## src/rtl/mem_arb_pkg.sv

```systemverilog
// mem_arb_pkg: shared encodings for the memory access arbiter.
// FSM states, address regions, region tags and requester port IDs.
package mem_arb_pkg;

  typedef enum logic [1:0] {
    S_IDLE,
    S_ACCESS,
    S_DONE,
    S_TURN
  } state_e;

  typedef enum logic [1:0] {
    RGN_ROM,
    RGN_RAM,
    RGN_UNMAPPED
  } region_e;

  localparam logic [2:0] TAG_ROM = 3'b000;
  localparam logic [2:0] TAG_RAM = 3'b001;

  typedef enum logic {
    PORT_IF,
    PORT_LS
  } port_e;

endpackage

```

## src/rtl/mem_region_decode.sv

```systemverilog
// mem_region_decode: maps addr[15:13] to a region, its wait count and
// an error flag (unmapped, or store to ROM). Ports: addr_i, we_i -> region_o, err_o, wait_o.
module mem_region_decode
  import mem_arb_pkg::*;
#(
  parameter int unsigned ROM_WAIT = 1,
  parameter int unsigned RAM_WAIT = 0
) (
  input  logic [15:0] addr_i,
  input  logic        we_i,
  output region_e     region_o,
  output logic        err_o,
  output logic [3:0]  wait_o
);

  logic unused_lo;
  assign unused_lo = ^addr_i[12:0];

  always_comb begin
    region_o = RGN_UNMAPPED;
    err_o    = 1'b1;
    wait_o   = '0;
    unique case (1'b1)
      (addr_i[15:13] == TAG_ROM): begin
        region_o = RGN_ROM;
        err_o    = we_i;
        wait_o   = 4'(ROM_WAIT);
      end
      (addr_i[15:13] == TAG_RAM): begin
        region_o = RGN_RAM;
        err_o    = 1'b0;
        wait_o   = 4'(RAM_WAIT);
      end
      default: ;
    endcase
  end

endmodule

```

## src/rtl/mem_access_arbiter.sv

```systemverilog
// mem_access_arbiter: shares one memory port between fetch and load/store.
// Ports: if_* / ls_* requester handshakes, mem_* strobes/addr/data, busy.
module mem_access_arbiter
  import mem_arb_pkg::*;
#(
  parameter int unsigned ROM_WAIT   = 1,
  parameter int unsigned RAM_WAIT   = 0,
  parameter int unsigned MAX_STREAK = 4
) (
  input  logic        clk,
  input  logic        rst_n,
  input  logic        if_req,
  input  logic [15:0] if_addr,
  output logic        if_ack,
  output logic [7:0]  if_rdata,
  output logic        if_err,
  input  logic        ls_req,
  input  logic        ls_we,
  input  logic [15:0] ls_addr,
  input  logic [7:0]  ls_wdata,
  output logic        ls_ack,
  output logic [7:0]  ls_rdata,
  output logic        ls_err,
  output logic        mem_read,
  output logic        mem_write,
  output logic [15:0] mem_addr,
  output logic [7:0]  mem_wdata,
  input  logic [7:0]  mem_rdata,
  output logic        busy
);

  localparam logic [3:0] MAX_S = 4'(MAX_STREAK);

  state_e      state_q, state_d;
  port_e       port_q, port_d;
  logic        we_q, we_d;
  logic [3:0]  cnt_q, cnt_d;
  logic [3:0]  streak_q, streak_d;
  logic [15:0] addr_q, addr_d;
  logic [7:0]  wdata_q, wdata_d;
  logic        rd_q, rd_d;
  logic        wr_q, wr_d;
  logic        busy_q, busy_d;
  logic        if_ack_q, if_ack_d;
  logic        ls_ack_q, ls_ack_d;
  logic        if_err_q, if_err_d;
  logic        ls_err_q, ls_err_d;
  logic [7:0]  if_rdata_q, if_rdata_d;
  logic [7:0]  ls_rdata_q, ls_rdata_d;

  logic        pick_if;
  logic [15:0] sel_addr;
  logic        sel_we;
  region_e     dec_rgn;
  logic        dec_err;
  logic [3:0]  dec_wait;
  logic        unused_rgn;
  logic        fin;
  logic        fin_err;
  logic [7:0]  fin_data;

  // Fetch wins only when load/store is idle or has hit its streak limit.
  assign pick_if  = if_req && (!ls_req || streak_q == MAX_S);
  assign sel_addr = pick_if ? if_addr : ls_addr;
  assign sel_we   = !pick_if && ls_we;
  assign unused_rgn = ^{dec_rgn};

  mem_region_decode #(
    .ROM_WAIT (ROM_WAIT),
    .RAM_WAIT (RAM_WAIT)
  ) u_dec (
    .addr_i   (sel_addr),
    .we_i     (sel_we),
    .region_o (dec_rgn),
    .err_o    (dec_err),
    .wait_o   (dec_wait)
  );

  always_comb begin
    state_d    = state_q;
    port_d     = port_q;
    we_d       = we_q;
    cnt_d      = cnt_q;
    streak_d   = streak_q;
    addr_d     = addr_q;
    wdata_d    = wdata_q;
    rd_d       = 1'b0;
    wr_d       = 1'b0;
    if_ack_d   = 1'b0;
    ls_ack_d   = 1'b0;
    if_err_d   = if_err_q;
    ls_err_d   = ls_err_q;
    if_rdata_d = if_rdata_q;
    ls_rdata_d = ls_rdata_q;
    fin        = 1'b0;
    fin_err    = 1'b0;
    fin_data   = '0;
    unique case (state_q)
      S_IDLE: begin
        if (!if_req) streak_d = '0;
        if (if_req || ls_req) begin
          port_d = pick_if ? PORT_IF : PORT_LS;
          we_d   = sel_we;
          if (pick_if)
            streak_d = '0;
          else if (if_req && streak_q != MAX_S)
            streak_d = streak_q + 4'd1;
          if (dec_err) begin
            state_d = S_DONE;
            fin     = 1'b1;
            fin_err = 1'b1;
          end else begin
            state_d = S_ACCESS;
            cnt_d   = dec_wait;
            addr_d  = sel_addr;
            rd_d    = !sel_we;
            wr_d    = sel_we;
            if (sel_we) wdata_d = ls_wdata;
          end
        end
      end
      S_ACCESS: begin
        rd_d = rd_q;
        wr_d = wr_q;
        if (cnt_q == '0) begin
          rd_d     = 1'b0;
          wr_d     = 1'b0;
          state_d  = S_DONE;
          fin      = 1'b1;
          fin_data = we_q ? 8'h00 : mem_rdata;
        end else begin
          cnt_d = cnt_q - 4'd1;
        end
      end
      S_DONE:  state_d = we_q ? S_TURN : S_IDLE;
      S_TURN:  state_d = S_IDLE;
      default: state_d = S_IDLE;
    endcase
    // Completion results are registered so ack arrives with rdata/err.
    if (fin) begin
      if (port_d == PORT_IF) begin
        if_ack_d   = 1'b1;
        if_err_d   = fin_err;
        if_rdata_d = fin_data;
      end else begin
        ls_ack_d   = 1'b1;
        ls_err_d   = fin_err;
        ls_rdata_d = fin_data;
      end
    end
    busy_d = (state_d != S_IDLE);
  end

  always_ff @(posedge clk or negedge rst_n) begin
    if (!rst_n) begin
      state_q    <= S_IDLE;
      port_q     <= PORT_IF;
      we_q       <= 1'b0;
      cnt_q      <= '0;
      streak_q   <= '0;
      addr_q     <= '0;
      wdata_q    <= '0;
      rd_q       <= 1'b0;
      wr_q       <= 1'b0;
      busy_q     <= 1'b0;
      if_ack_q   <= 1'b0;
      ls_ack_q   <= 1'b0;
      if_err_q   <= 1'b0;
      ls_err_q   <= 1'b0;
      if_rdata_q <= '0;
      ls_rdata_q <= '0;
    end else begin
      state_q    <= state_d;
      port_q     <= port_d;
      we_q       <= we_d;
      cnt_q      <= cnt_d;
      streak_q   <= streak_d;
      addr_q     <= addr_d;
      wdata_q    <= wdata_d;
      rd_q       <= rd_d;
      wr_q       <= wr_d;
      busy_q     <= busy_d;
      if_ack_q   <= if_ack_d;
      ls_ack_q   <= ls_ack_d;
      if_err_q   <= if_err_d;
      ls_err_q   <= ls_err_d;
      if_rdata_q <= if_rdata_d;
      ls_rdata_q <= ls_rdata_d;
    end
  end

  assign if_ack    = if_ack_q;
  assign if_err    = if_err_q;
  assign if_rdata  = if_rdata_q;
  assign ls_ack    = ls_ack_q;
  assign ls_err    = ls_err_q;
  assign ls_rdata  = ls_rdata_q;
  assign mem_read  = rd_q;
  assign mem_write = wr_q;
  assign mem_addr  = addr_q;
  assign mem_wdata = wdata_q;
  assign busy      = busy_q;

endmodule
```

## config.mk

```make
export PLATFORM = asap7
export DESIGN_NAME = mem_access_arbiter
export DESIGN_NICKNAME = d
export VERILOG_FILES = /design/src/rtl/mem_arb_pkg.sv /design/src/rtl/mem_region_decode.sv /design/src/rtl/mem_access_arbiter.sv
export SDC_FILE = /design/constraint.sdc
export NUM_CORES = 1
export LEC_CHECK = 0
export ABC_AREA = 1
export CAP_MARGIN = 20
export CORE_UTILIZATION = 45
export CORNER = WC
export DETAILED_ROUTE_END_ITERATION = 7
export DONT_BUFFER_PORTS = 1
export SLEW_MARGIN = 10
export SYNTH_ARGS = -nofsm -noshare
export SYNTH_HDL_FRONTEND = slang
export SYNTH_SLANG_ARGS = --single-unit
```

## constraint.sdc

```tcl
# times in ps, capacitances in fF
create_clock -name clk -period 436 [get_ports clk]
set_input_delay 43.6 -clock clk [delete_from_list [all_inputs] [get_ports clk]]
set_output_delay 43.6 -clock clk [all_outputs]
set_load 1 [all_outputs]
```

Word-level counts from Yosys, hierarchy flattened. Cells that the tools add are included.

Bits in registers: 59. Bits in latches: 0. Bits in writable memories: 0. ROM bits: 0. Input port bits: 53. Output and inout bits: 47. Logic and storage cells: 87. Memories kept: 0.

Add/sub/neg operators: 2. $mul: 0. Divide/modulo/power cells: 0. Order comparisons: 0. Eq/ne operators: 10. Shifts and indexed selects: 0. Multiplexer cells: 38. Bitwise gates (word level): 2. Reduce and logical (&&, ||, !) cells: 19.

Operators with widths (number): $mux 4 (7); $mux 8 (3); $mux 1 (17); $mux 16 (1); $mux 2 (4); $ne 2x2->1 const B (4); $pmux 1 s2 (4); $pmux 2 s4 (1); $pmux 4 s2 (1); $reduce_and 4->1 (2); $reduce_and 2->1 (3); $add 4x1->4 const B (1); $eq 2x2->1 const B (2); $eq 4x3->1 const B (1); $logic_not 4->1 (1); $ne 4x3->1 const B (1); $reduce_bool 2->1 (2); $sub 4x1->4 const B (1); $eq 3x1->1 const B (1); $logic_and 1x1->1 (3); $logic_not 1->1 (3); $logic_not 3->1 (1); $reduce_and 3->1 (1); $eq 2x1->1 const B (1); 3 further kinds (5).

Depth between registers and ports, before layout. Gate-level depths: netlist (run 1).

Word-level depth: 10. Depth in mapped cells: 10. Gate-level depth less buffers: 9.

Modules after synthesis. A second synthesis (run 1) with hierarchy kept.

Cells, all modules: 391. Area total of the unflattened synthesis: 52.969 um2.

Modules (own cells, without submodules): mem_access_arbiter (instances 1, cells an instance 380, area each 51.890 um2, seq. area each 22.366 um2); mem_region_decode (instances 1, cells an instance 11, area each 1.079 um2, seq. area each 0.000 um2).

Least setup slack after synthesis (run 1). Ideal clock, no wire load.

Path type: register to register. Start: register streak_q[2]. End: register addr_q[13], in the netlist mem_addr[13]. Library setup time: 34.0 ps. Arrival: 441.0 ps. Required time: 402.0 ps. Slack: -39.1 ps. Cell stages (with the launch flop): 10. Path buffers: 1. Clock period less this slack: 475.1 ps. Cells stage by stage: DFFASRHQNx1 > INVx2 > NAND2x1 > OAI21x1 > NAND3x1 > NAND2x2 > NOR2x2 > NAND2x2 > BUFx6f > OA21x2.

Cells in the longest elaborated chain, start to end: 8. Elaborated cells between the ends (all ways): 11. Classes of those cells: 2 x eq/ne; 2 x mux; 1 x bitwise; 6 x reduce/logical.

Ends and longest elaborated chain: start, declared (RTL line mem_access_arbiter.sv:38) `logic [3:0] streak_q, streak_d;`; start signal, assigned (RTL line mem_access_arbiter.sv:177) `streak_q <= streak_d;`; $eq 4x3->1 (*) (RTL line mem_access_arbiter.sv:63) `assign pick_if = if_req && (!ls_req || streak_q == MAX_S);`; $logic_or 1x1->1 (*) (RTL line mem_access_arbiter.sv:63); $logic_and 1x1->1 (*) (RTL line mem_access_arbiter.sv:63); $mux 16 / $logic_not 1->1 (equally long branches) (RTL line mem_access_arbiter.sv:64, mem_access_arbiter.sv:65); $eq 3x1->1 (tied with other cells) (RTL line mem_region_decode.sv:29) `(addr_i[15:13] == TAG_RAM): begin`; $pmux 1 s2 (RTL line mem_region_decode.sv:23) `unique case (1'b1)`; $not 1->1 (no source line); $reduce_and 3->1 (no source line); end signal, assigned (RTL line mem_access_arbiter.sv:178) `addr_q <= addr_d;`; end, declared (RTL line mem_access_arbiter.sv:39) `logic [15:0] addr_q, addr_d;`.

Mark *: on every way between the ends. The rest lies on a longest branch, timed or not. A chain may end at the register's enable or synchronous reset.

Worst setup path in the final report (run 1).
Start: register streak_q[1]. End: register if_rdata_q[1], in the netlist if_rdata[1].

Cells in the longest elaborated chain, start to end: 10. Elaborated cells between the ends (all ways): 17. Classes of those cells: 2 x eq/ne; 8 x mux; 1 x bitwise; 6 x reduce/logical.

Ends and longest elaborated chain: $eq 4x3->1 (*) (RTL line mem_access_arbiter.sv:63); $logic_or 1x1->1 (*) (RTL line mem_access_arbiter.sv:63); $logic_and 1x1->1 (*) (RTL line mem_access_arbiter.sv:63); $mux 16 / $logic_not 1->1 (equally long branches) (RTL line mem_access_arbiter.sv:64, mem_access_arbiter.sv:65); $eq 3x1->1 (tied with other cells) (RTL line mem_region_decode.sv:29); $pmux 1 s2 (RTL line mem_region_decode.sv:23); $mux 1 (RTL line mem_access_arbiter.sv:108) `if (dec_err) begin`; $mux 1 (RTL line mem_access_arbiter.sv:101) `if (if_req || ls_req) begin`; $pmux 1 s2 (RTL line mem_access_arbiter.sv:98) `unique case (state_q)`; $reduce_and 2->1 (no source line) (*); end signal, assigned (RTL line mem_access_arbiter.sv:187) `if_rdata_q <= if_rdata_d;`; end, declared (RTL line mem_access_arbiter.sv:48) `logic [7:0] if_rdata_q, if_rdata_d;`.

Marked as above.

==> qor.csv, run 1 <==
stage,metric,value,unit
detailed_routing,wl_per_cell,1.59,um
critical_path,critPathLaunchType,flop,
detailed_routing,vias,3534,
detailed_routing,drt_pass1_iterations,3,
detailed_routing,wl_m3,470,um
clock_tree,cts_root_buf,BUFx2,
detailed_routing,route.m4.wl,91,um
clock_tree,cts_made_buffers,9,
place,gp_congestion,0.512,
synth,synthCells,359,
timing,skew,9.44,ps
global_routing,grt_pass1_vias,3488,
detailed_routing,drt.antenna.violating_nets,0,
power,ir_drop,3850,uV
layout,stdcell_count,613,
layout,n_antenna_cell,0,
timing,timing.fmax,2230,MHz
place,portBuffers,0,
critical_path,crit_arrival,517,ps
layout,final_net_count,585,
clock_tree,cts_tree,done,
synth,yosysWarningCount,1,
synth,syn_area_per_cell,0.134,sq um
place,pre_cts_ws,-26.2,ps
clock_tree,clk_pin_slew,52,ps
synth,netlist_top_cells_area,"DFFASRHQNx1, NAND2x1, INVx1",
place,post_dp_cell_area,54.2,sq um
detailed_routing,first_iter_violations,67,
global_routing,grt_pass1_wl,1600,um
detailed_routing,drc,0,
power,leakagePower,607,nW
global_routing,grt.total_usage,8.29,%
synth,yosys_register_bits,59,
synth,synth.most_common_cell,INVx1,
critical_path,cp-end-kind,flop,
run_status,violations,setup timing,
place,dp_hpwl,690,um
timing,final_hold_viol_count,0,
power,power.switching,0.222,mW
die,core_area,106,sq um
synth,synthesis.area,48.3,sq um
job,drv_cap,0,
die,rows,38,
synth,post_synth_num_cell_types,25,
power,seqPwrFrac,37.1,%
global_routing,grt-ovfl-total,0,
clock_tree,htree_levels,3,
timing,rsz0062_at_grt,true,
place,dp_cells,508,
run_status,status,"complete, but fails checks",
critical_path,critPathMaxFanout,9,
timing,slew_violations,0,
power,finalPower,0.552,mW
die,die_h,12.4,um
power,share_comb_of_total_power,47.8,%
clock_tree,cts.path.max_buffers,2,
die,die_w,12.4,um
worst_hold_path,hp-class,in2reg,
clock_tree,insertion_delay,96,ps
timing,setup_viol,39,
layout,fin_area,63.1,sq um
power,p_int,0.329,mW
critical_path,path_class,reg2reg,
timing,worstMarginPinSlew,136,ps
synth,synth-seq-area-share,46.3,%
layout,synthToLayoutAreaGrowth,30.7,%
critical_path,required,504,ps
layout,drive_gt1_share,35.9,%
power,p_clk_share,15.1,%
timing,finalWorstSetupSlack,-12.2,ps
detailed_routing,viasPerCell,5.77,
die,io_pins,100,
global_routing,grt_start_max_net_pins,60,
synth,synthArstFlopShare,100,%
die,initial_core_util,45.6,%
detailed_routing,drt_wl_total,975,um
timing,finalCritPeriodShare,103,%
die,die-area,153,sq um
clock_tree,cts_sinks,59,
timing,finalSetupTns,-296,ps
synth,synth_top_area_cell,DFFASRHQNx1,
synth,synth-main-ff-cell,DFFASRHQNx1,
power,sw_frac_of_total,40.3,%
power,powerDensity,8750,nW/um^2
timing,period_needed,448,ps
synth,yosys.area.top_type_share,46.3,%
detailed_routing,wl_m2,350,um
timing,max-slew-margin-rel,57.5,%
synth,ys_top_cells_by_count,"INVx1, NAND2x1, DFFASRHQNx1",
timing repair:
action,CTS,global route
hold endpoints to repair,101,16
setup buffers,6,3
hold buffers,74,4
pin swaps,23,11
setup endpoints to repair,37,46
cloned,3,0
layer usage:
| layer | vias up | GRT usage [%] | part of all wire (%) |
|---|---|---|---|
| M7 | - | 0 | 0 |
| M6 | 0 | 0 | 0 |
| M5 | 0 | 3.64 | 6.4 |
| M4 | 77 | 3.17 | 9.3 |
| M3 | 202 | 16.5 | 48 |
| M2 | 1867 | 17.6 | 36 |
| M1 | 1388 | - | - |
cells in the final DEF, fill, tap and decap left out, drive strengths merged, types with 2 or more instances in the layout:
master     count
NAND3          2
DFFASRHQN     59
BUF          128
NOR2          22
AOI21          8
TIEHI         59
INV           78
NAND2         87
AO32           3
OAI21         14
AND3          24
AO21          21
OR3            3
AND2           4
OA21          23
critical path, stage by stage, from the launching register on:
cell and delay, ps:
DFFASRHQNx1 106, NAND2x1 40, INVx1 21, AOI21x1 30, BUFx2 38, OAI21x1 15
NAND2x1 28, AOI21x1 29, OAI21x1 26, BUFx6f 39, NAND2x1 23, NAND2x2 21
power groups by stage:
stage / Sequential, mW / Clock (mW) / Combinational [mW]
global route: 0.208 / 0.0896 / 0.280
finish: 0.205 / 0.0836 / 0.264
CTS: 0.205 / 0.0853 / 0.262
floorplan: 0.203 / 0 / 0.200
global placement: 0.207 / 0 / 0.236
detailed placement: 0.207 / 0 / 0.238
registers in the layout (all words and copies together) (netlist names):
name and cells:
we_q 1, port_q 1, mem_write 1, streak_q 4, mem_addr 16, busy 1
if_rdata 8, if_err 1, cnt_q 4, ls_ack 1, state_q 2, mem_read 1
ls_err 1, if_ack 1, mem_wdata 8, ls_rdata 8
cells by family (layout without fill, tap and decap cells):
logic type | after synthesis | count (layout) | share of synthesized area, %
buf+inv | 87 | 206 | 9.79
compound gates | 71 | 71 | 15.3
other cells | 1 | 59 | 0.0906
flops | 59 | 59 | 46.3
simple gates | 141 | 142 | 28.5
metrics by stage:
| stage | hold WS (ps) | util, % |
|---|---|---|
| detailed placement | 16.5 | 51.2 |
| finish | 1.76 | 59.6 |
| global route | -7.79 | 59.6 |
| global placement | 16.8 | 51.2 |
| floorplan | 15.4 | - |
| CTS | -5.73 | 58.9 |
final cells by class:
| class | instances | area (sq um) |
|---|---|---|
| fill | 615 | 42.7 |
| sequential | 59 | 22.4 |
| multi-input combinational | 213 | 21.6 |
| timing repair buffer | 117 | 9.59 |
| inverter | 73 | 3.24 |
| tie | 59 | 2.58 |
| tap | 76 | 2.22 |
| clock buffer | 11 | 1.04 |
| clock inverter | 5 | 0.423 |
final timing paths:
check / start / endpoint / slack (ps) / depth (start not counted)
hold reg to reg: cnt_q[2]$_DFFE_PN0P_ / cnt_q[2]$_DFFE_PN0P_ / 80 / 1
max in group asynchronous: rst_n / mem_read$_DFFE_PN0P_ / 370 / 3
min in group asynchronous: rst_n / mem_addr[3]$_DFFE_PN0P_ / 6 / 3
setup / recovery: streak_q[1]$_DFFE_PN0P_ / if_rdata[1]$_DFFE_PN0P_ / -12 / 11
hold / removal: if_req / mem_addr[8]$_DFFE_PN0P_ / 2 / 3
setup reg to reg: streak_q[1]$_DFFE_PN0P_ / if_rdata[1]$_DFFE_PN0P_ / -12 / 11
Power figures use the tool's default switching activity.
==> run 2: changes to the inputs <==
--- a/config.mk
+++ b/config.mk
@@ -14,4 +14,6 @@
 export SLEW_MARGIN = 10
 export SYNTH_ARGS = -nofsm -noshare
 export SYNTH_HDL_FRONTEND = slang
+export SYNTH_HIERARCHICAL = 1
+export SYNTH_MINIMUM_KEEP_SIZE = 0
 export SYNTH_SLANG_ARGS = --single-unit
==> qor.csv, run 2 <==
stage,metric,value,unit
global_routing,grt_start_max_net_pins,60,
global_routing,grt_pass1_vias,3740,
die,io_pins,100,
layout,final_net_count,613,
critical_path,critPathLaunchType,flop,
power,powerDensity,8960,nW/um^2
clock_tree,insertion_delay,88,ps
global_routing,grt-ovfl-total,0,
synth,yosysWarningCount,33,
clock_tree,cts.path.max_buffers,2,
die,initial_core_util,46.3,%
place,dp_hpwl,747,um
detailed_routing,drc,0,
die,core_area,113,sq um
critical_path,endpoint,ls_rdata[3]$_DFFE_PN0P_,
die,die_h,12.8,um
detailed_routing,viasPerCell,5.89,
clock_tree,cts_root_buf,BUFx4,
synth,synthesis.area,52.2,sq um
clock_tree,cts_made_buffers,9,
power,leakagePower,727,nW
critical_path,r2r_cells,15,
timing,rsz0062_at_grt,true,
critical_path,startpoint,streak_q[2]$_DFFE_PN0P_,
timing,worstMarginPinSlew,187,ps
timing,final_hold_viol_count,0,
global_routing,grt_pass1_wl,1760,um
layout,final_util,63.4,%
layout,largest_reg_flops,16,
power,ir_drop,4110,uV
layout,seqCellArea,22.4,sq um
critical_path,r2r-start,streak_q[2]$_DFFE_PN0P_,
timing,period_needed,533,ps
clock_tree,cts_tree,done,
layout,final_cell_mix,"BUFx2, INVx1, DFFASRHQNx1, TIEHIx1, OAI21x1",
timing,skew,5.14,ps
layout,fin_area,71.4,sq um
run_status,status,"complete, but fails checks",
detailed_routing,vias,3790,
critical_path,rrSetupSlack,-97,ps
layout,drive_gt1_share,38.9,%
timing,max-slew-margin-rel,41.6,%
detailed_routing,wl_per_cell,1.68,um
critical_path,required,494,ps
timing,finalCritPeriodShare,122,%
synth,syn_area_per_cell,0.139,sq um
die,die-area,163,sq um
critical_path,cp-end-kind,flop,
timing,setup_viol,53,
critical_path,r2r-end,ls_rdata[3]$_DFFE_PN0P_,
detailed_routing,drt.antenna.violating_nets,0,
die,die_w,12.8,um
timing,timing.fmax,1880,MHz
timing,finalWorstSetupSlack,-96.8,ps
critical_path,crit_chain,"INVx2, NAND2x1, OAI21x1, BUFx6f, AO21x1, OAI21x1, INVx2, NOR2x2, NAND2x2, AND2x4, INVx4, NAND2x2, BUFx6f, NAND3x1, NAND2x1",
timing,slew_violations,0,
place,portBuffers,0,
critical_path,critPathMaxFanout,5,
critical_path,path_class,reg2reg,
die,rows,39,
run_status,violations,setup timing,
critical_path,crit_arrival,591,ps
detailed_routing,first_iter_violations,26,
layout,n_fill_cell,621,
synth,synthCells,376,
critical_path,slowest_delay,101,ps
layout,synthToLayoutAreaGrowth,36.8,%
layout,multiInputGateArea,27.0,sq um
clock_tree,clk_pin_slew,30,ps
worst_hold_path,hp-class,in2reg,
detailed_routing,drt_wl_total,1080,um
job,drv_cap,0,
place,post_dp_cell_area,61.5,sq um
clock_tree,htree_levels,3,
place,gp_congestion,0.540,
clock_tree,cts_sinks,59,
critical_path,cp_slowest_cell,DFFASRHQNx1,
detailed_routing,drt_pass1_iterations,4,
power,finalPower,0.640,mW
global_routing,grt.total_usage,8.45,%
layout,mostFrequentLayoutCell,BUFx2,
layout,n_antenna_cell,0,
==> run 2: worst min path at each step <==
| stage | to | startpoint | cells after the start | slack [ps] |
|---|---|---|---|---|
| final | mem_addr[5]$_DFFE_PN0P_ | if_req | 4 | 5 |
| after global routing | mem_addr[1]$_DFFE_PN0P_ | if_addr[1] | 4 | 0.02 |
| after detailed placement | mem_wdata[1]$_DFFE_PN0P_ | rst_n | 0 | 17 |
| after floorplan | busy$_DFF_PN0_ | rst_n | 0 | 15 |
| after global placement | mem_wdata[1]$_DFFE_PN0P_ | rst_n | 0 | 17 |
| after CTS | mem_addr[9]$_DFFE_PN0P_ | ls_addr[9] | 4 | 0.3 |
==> run 2: worst max-delay path: cells and delay by family, from the launching register on <==
family	cells	cell delay [ps]
flip-flops	1	101
buffers and inverters	5	142
AO/OA/AOI/OAI	3	95
AND/OR/NAND/NOR	7	163
==> run 2: final cells by class <==
type	count	share of cell area, %
timing repair buffer	127	15.5
inverter	79	5.33
sequential	59	31.3
tap	78	3.19
clock buffer	16	2.76
multi-input combinational	220	37.8
timing repair inverter	2	0.245
tie	62	3.80
==> run 2: per-stage QoR <==
step	TNS, ps	instances	setup slack, ps	hold WS, ps
finish	-4436	643	-96.8	5.47
global route	-5730	643	-121	0.0204
detailed placement	-5958	541	-129	16.7
CTS	-4505	641	-97.5	0.262
floorplan	-8287	436	-191	15.4
global placement	-5696	541	-122	16.9
==> run 2: power by group <==
group | internal (mW) | total (mW) | leakage [nW] | switching [mW]
Clock | 0.0638 | 0.106 | 34.2 | 0.0425
Combinational | 0.131 | 0.335 | 562 | 0.203
Sequential | 0.174 | 0.199 | 130 | 0.0243
Total | 0.369 | 0.640 | 727 | 0.270
==> run 2: routing by layer <==
metal  vias to the layer above  GRT usage [%]  wire length [um]
M1                        1463              -                 -
M2                        2045           17.0               364
M3                         214           17.3               538
M4                          62           3.86               116
M5                           3           3.36                55
M6                           3              0                 2
M7                           -              0                 3
==> run 2: timing repair <==
| item | 4_1_cts | 5_1_grt |
|---|---|---|
| setup buffers | 8 | 0 |
| pin swaps | 7 | 6 |
| cloned | 6 | 0 |
| hold buffers | 70 | 2 |
| setup endpoints to repair | 53 | 53 |
| endpoints found under the hold margin | 84 | 2 |
==> run 3: changes to the inputs <==
--- a/config.mk
+++ b/config.mk
@@ -7,6 +7,7 @@
 export LEC_CHECK = 0
 export ABC_AREA = 1
 export CAP_MARGIN = 20
+export CORE_MARGIN = 0.75
 export CORE_UTILIZATION = 45
 export CORNER = WC
 export DETAILED_ROUTE_END_ITERATION = 7
==> qor.csv, run 3 (synthesis results as in run 2) <==
stage,metric,value,unit
run_status,status,"complete, but fails checks",
run_status,violations,setup timing,
critical_path,crit_top_cell,NAND2x1,
clock_tree,cts_tree,done,
timing,setup_viol,53,
layout,fin_area,72.0,sq um
power,p_clk_share,17.0,%
clock_tree,cts_sinks,59,
place,portBuffers,0,
critical_path,crit_arrival,602,ps
global_routing,grt-busiest-layer,M2,
critical_path,critPathBufInv,5,
detailed_routing,drc,0,
clock_tree,insertion_delay,90,ps
die,core_area,113,sq um
clock_tree,htree_levels,3,
global_routing,grtUsagem4,4.10,%
power,seqPwrFrac,31.5,%
timing,max-slew-margin-rel,41.1,%
timing,rsz0062_at_grt,true,
layout,final_net_count,621,
die,rows,39,
die,die-area,151,sq um
power,p_int,0.362,mW
critical_path,crit_family,simple AND/OR/NAND/NOR gates,
die,die_w,12.3,um
critical_path,cp-end-kind,flop,
power,sw_frac_of_total,42.8,%
power,powerDensity,8790,nW/um^2
timing,worstMarginPinSlew,188,ps
layout,largest_reg_flops,16,
timing,final_hold_viol_count,0,
job,drv_cap,0,
power,ir_drop,4910,uV
worst_hold_path,hp-class,in2reg,
global_routing,m2_usage,19.1,%
critical_path,slowest_delay,102,ps
global_routing,grt_pass1_vias,3790,
die,initial_core_util,46.1,%
die,io_pins,100,
detailed_routing,drt_pass1_iterations,4,
layout,final_cell_mix,"BUFx2, INVx1, DFFASRHQNx1, TIEHIx1, OAI21x1",
power,power.switching,0.271,mW
power,share_comb_of_total_power,51.5,%
detailed_routing,viasPerCell,5.84,
layout,final_util,63.6,%
global_routing,grt_util_m3,18.5,%
die,die_h,12.3,um
global_routing,grt_pass1_wl,1780,um
critical_path,crit_chain,"NAND2x1, OAI21x1, BUFx6f, AO21x1, OAI21x1, INVx2, INVx2, NAND2x1, NAND2x2, AND2x4, INVx3, NAND2x2, BUFx12f, NAND3x1, NAND2x1",
layout,mostFrequentLayoutCell,BUFx2,
timing,finalCritPeriodShare,125,%
critical_path,path_class,reg2reg,
critical_path,critPathLaunchType,flop,
critical_path,critPathMaxFanout,10,
detailed_routing,drt_wl_total,1070,um
layout,multiInputGateArea,26.9,sq um
layout,seqCellArea,22.4,sq um
critical_path,cp_slowest_cell,DFFASRHQNx1,
place,dp_hpwl,712,um
power,leakagePower,737,nW
place,post_dp_cell_area,61.1,sq um
layout,synthToLayoutAreaGrowth,38.0,%
clock_tree,cts_root_buf,BUFx4,
layout,n_fill_cell,586,
layout,drive_gt1_share,39.8,%
detailed_routing,first_iter_violations,73,
layout,n_antenna_cell,0,
clock_tree,cts_made_buffers,9,
place,gp_congestion,0.525,
timing,period_needed,543,ps
global_routing,grt-ovfl-total,0,
timing,slew_violations,0,
detailed_routing,vias,3802,
global_routing,grt_start_max_net_pins,60,
global_routing,grt.total_usage,9.19,%
timing,finalWorstSetupSlack,-107,ps
timing,skew,5.91,ps
detailed_routing,wl_per_cell,1.64,um
clock_tree,clk_pin_slew,34,ps
critical_path,required,495,ps
timing,timing.fmax,1840,MHz
clock_tree,cts.path.max_buffers,2,
detailed_routing,drt.antenna.violating_nets,0,
power,finalPower,0.633,mW
==> run 3: layout make-up <==
class | count | area share (%)
Inverter | 79 | 5.27
Multi-Input combinational cell | 219 | 37.4
Sequential cell | 59 | 31.1
Tap cell | 78 | 3.16
Clock buffer | 14 | 2.47
Clock inverter | 2 | 0.223
Timing Repair Buffer | 138 | 16.7
Tie cell | 62 | 3.77
==> run 3: per-stage QoR <==
stage | instances | setup slack (ps) | hold WS (ps) | setup TNS [ps]
2_1_floorplan | 436 | -191 | 15.4 | -8287
3_3_place_gp | 536 | -124 | 17.0 | -5486
3_5_place_dp | 536 | -136 | 16.9 | -5920
4_1_cts | 647 | -108 | 0.0113 | -4949
5_1_grt | 651 | -130 | 0.0709 | -6176
6_report | 651 | -107 | 3.30 | -4902
==> run 3: timing repair <==
action                                 4_1_cts  5_1_grt
gates cloned                                 3        0
endpoints found under the hold margin       83        3
pin swaps                                    5        1
setup buffers                                8        1
setup endpoints to repair                   53       53
hold buffers                                84        3
==> run 3: tightest hold or removal path, stage by stage <==
cell	delay [ps]
BUFx2	24
OAI21x1	16
BUFx2	24
AOI21x1	12
==> run 3: worst paths after layout <==
kind,from,end,slack [ps],depth (start not counted)
worst min-delay path,if_addr[10],mem_addr[10]$_DFFE_PN0P_,3,4
min in group asynchronous,rst_n,mem_addr[5]$_DFFE_PN0P_,18,3
worst max-delay path,streak_q[0]$_DFFE_PN0P_,ls_rdata[1]$_DFFE_PN0P_,-107,15
max in group asynchronous,rst_n,ls_rdata[2]$_DFFE_PN0P_,369,3
worst max register to register,streak_q[0]$_DFFE_PN0P_,ls_rdata[1]$_DFFE_PN0P_,-107,15
worst min register to register,if_err$_DFFE_PN0P_,if_err$_DFFE_PN0P_,83,1
==> run 3: power by group through the flow <==
stage / combinational (mW) / clock, mW / sequential, mW
global placement: 0.291 / 0 / 0.202
finish: 0.326 / 0.108 / 0.200
global route: 0.344 / 0.113 / 0.202
detailed placement: 0.293 / 0 / 0.203
CTS: 0.327 / 0.109 / 0.200
floorplan: 0.264 / 0 / 0.197
==> run 3: metal layers <==
metal  wire, um  share of wire, %
M3          517                49
M2          384                36
M6            0                 0
M5           56               5.3
M4          106                10
M7            0                 0
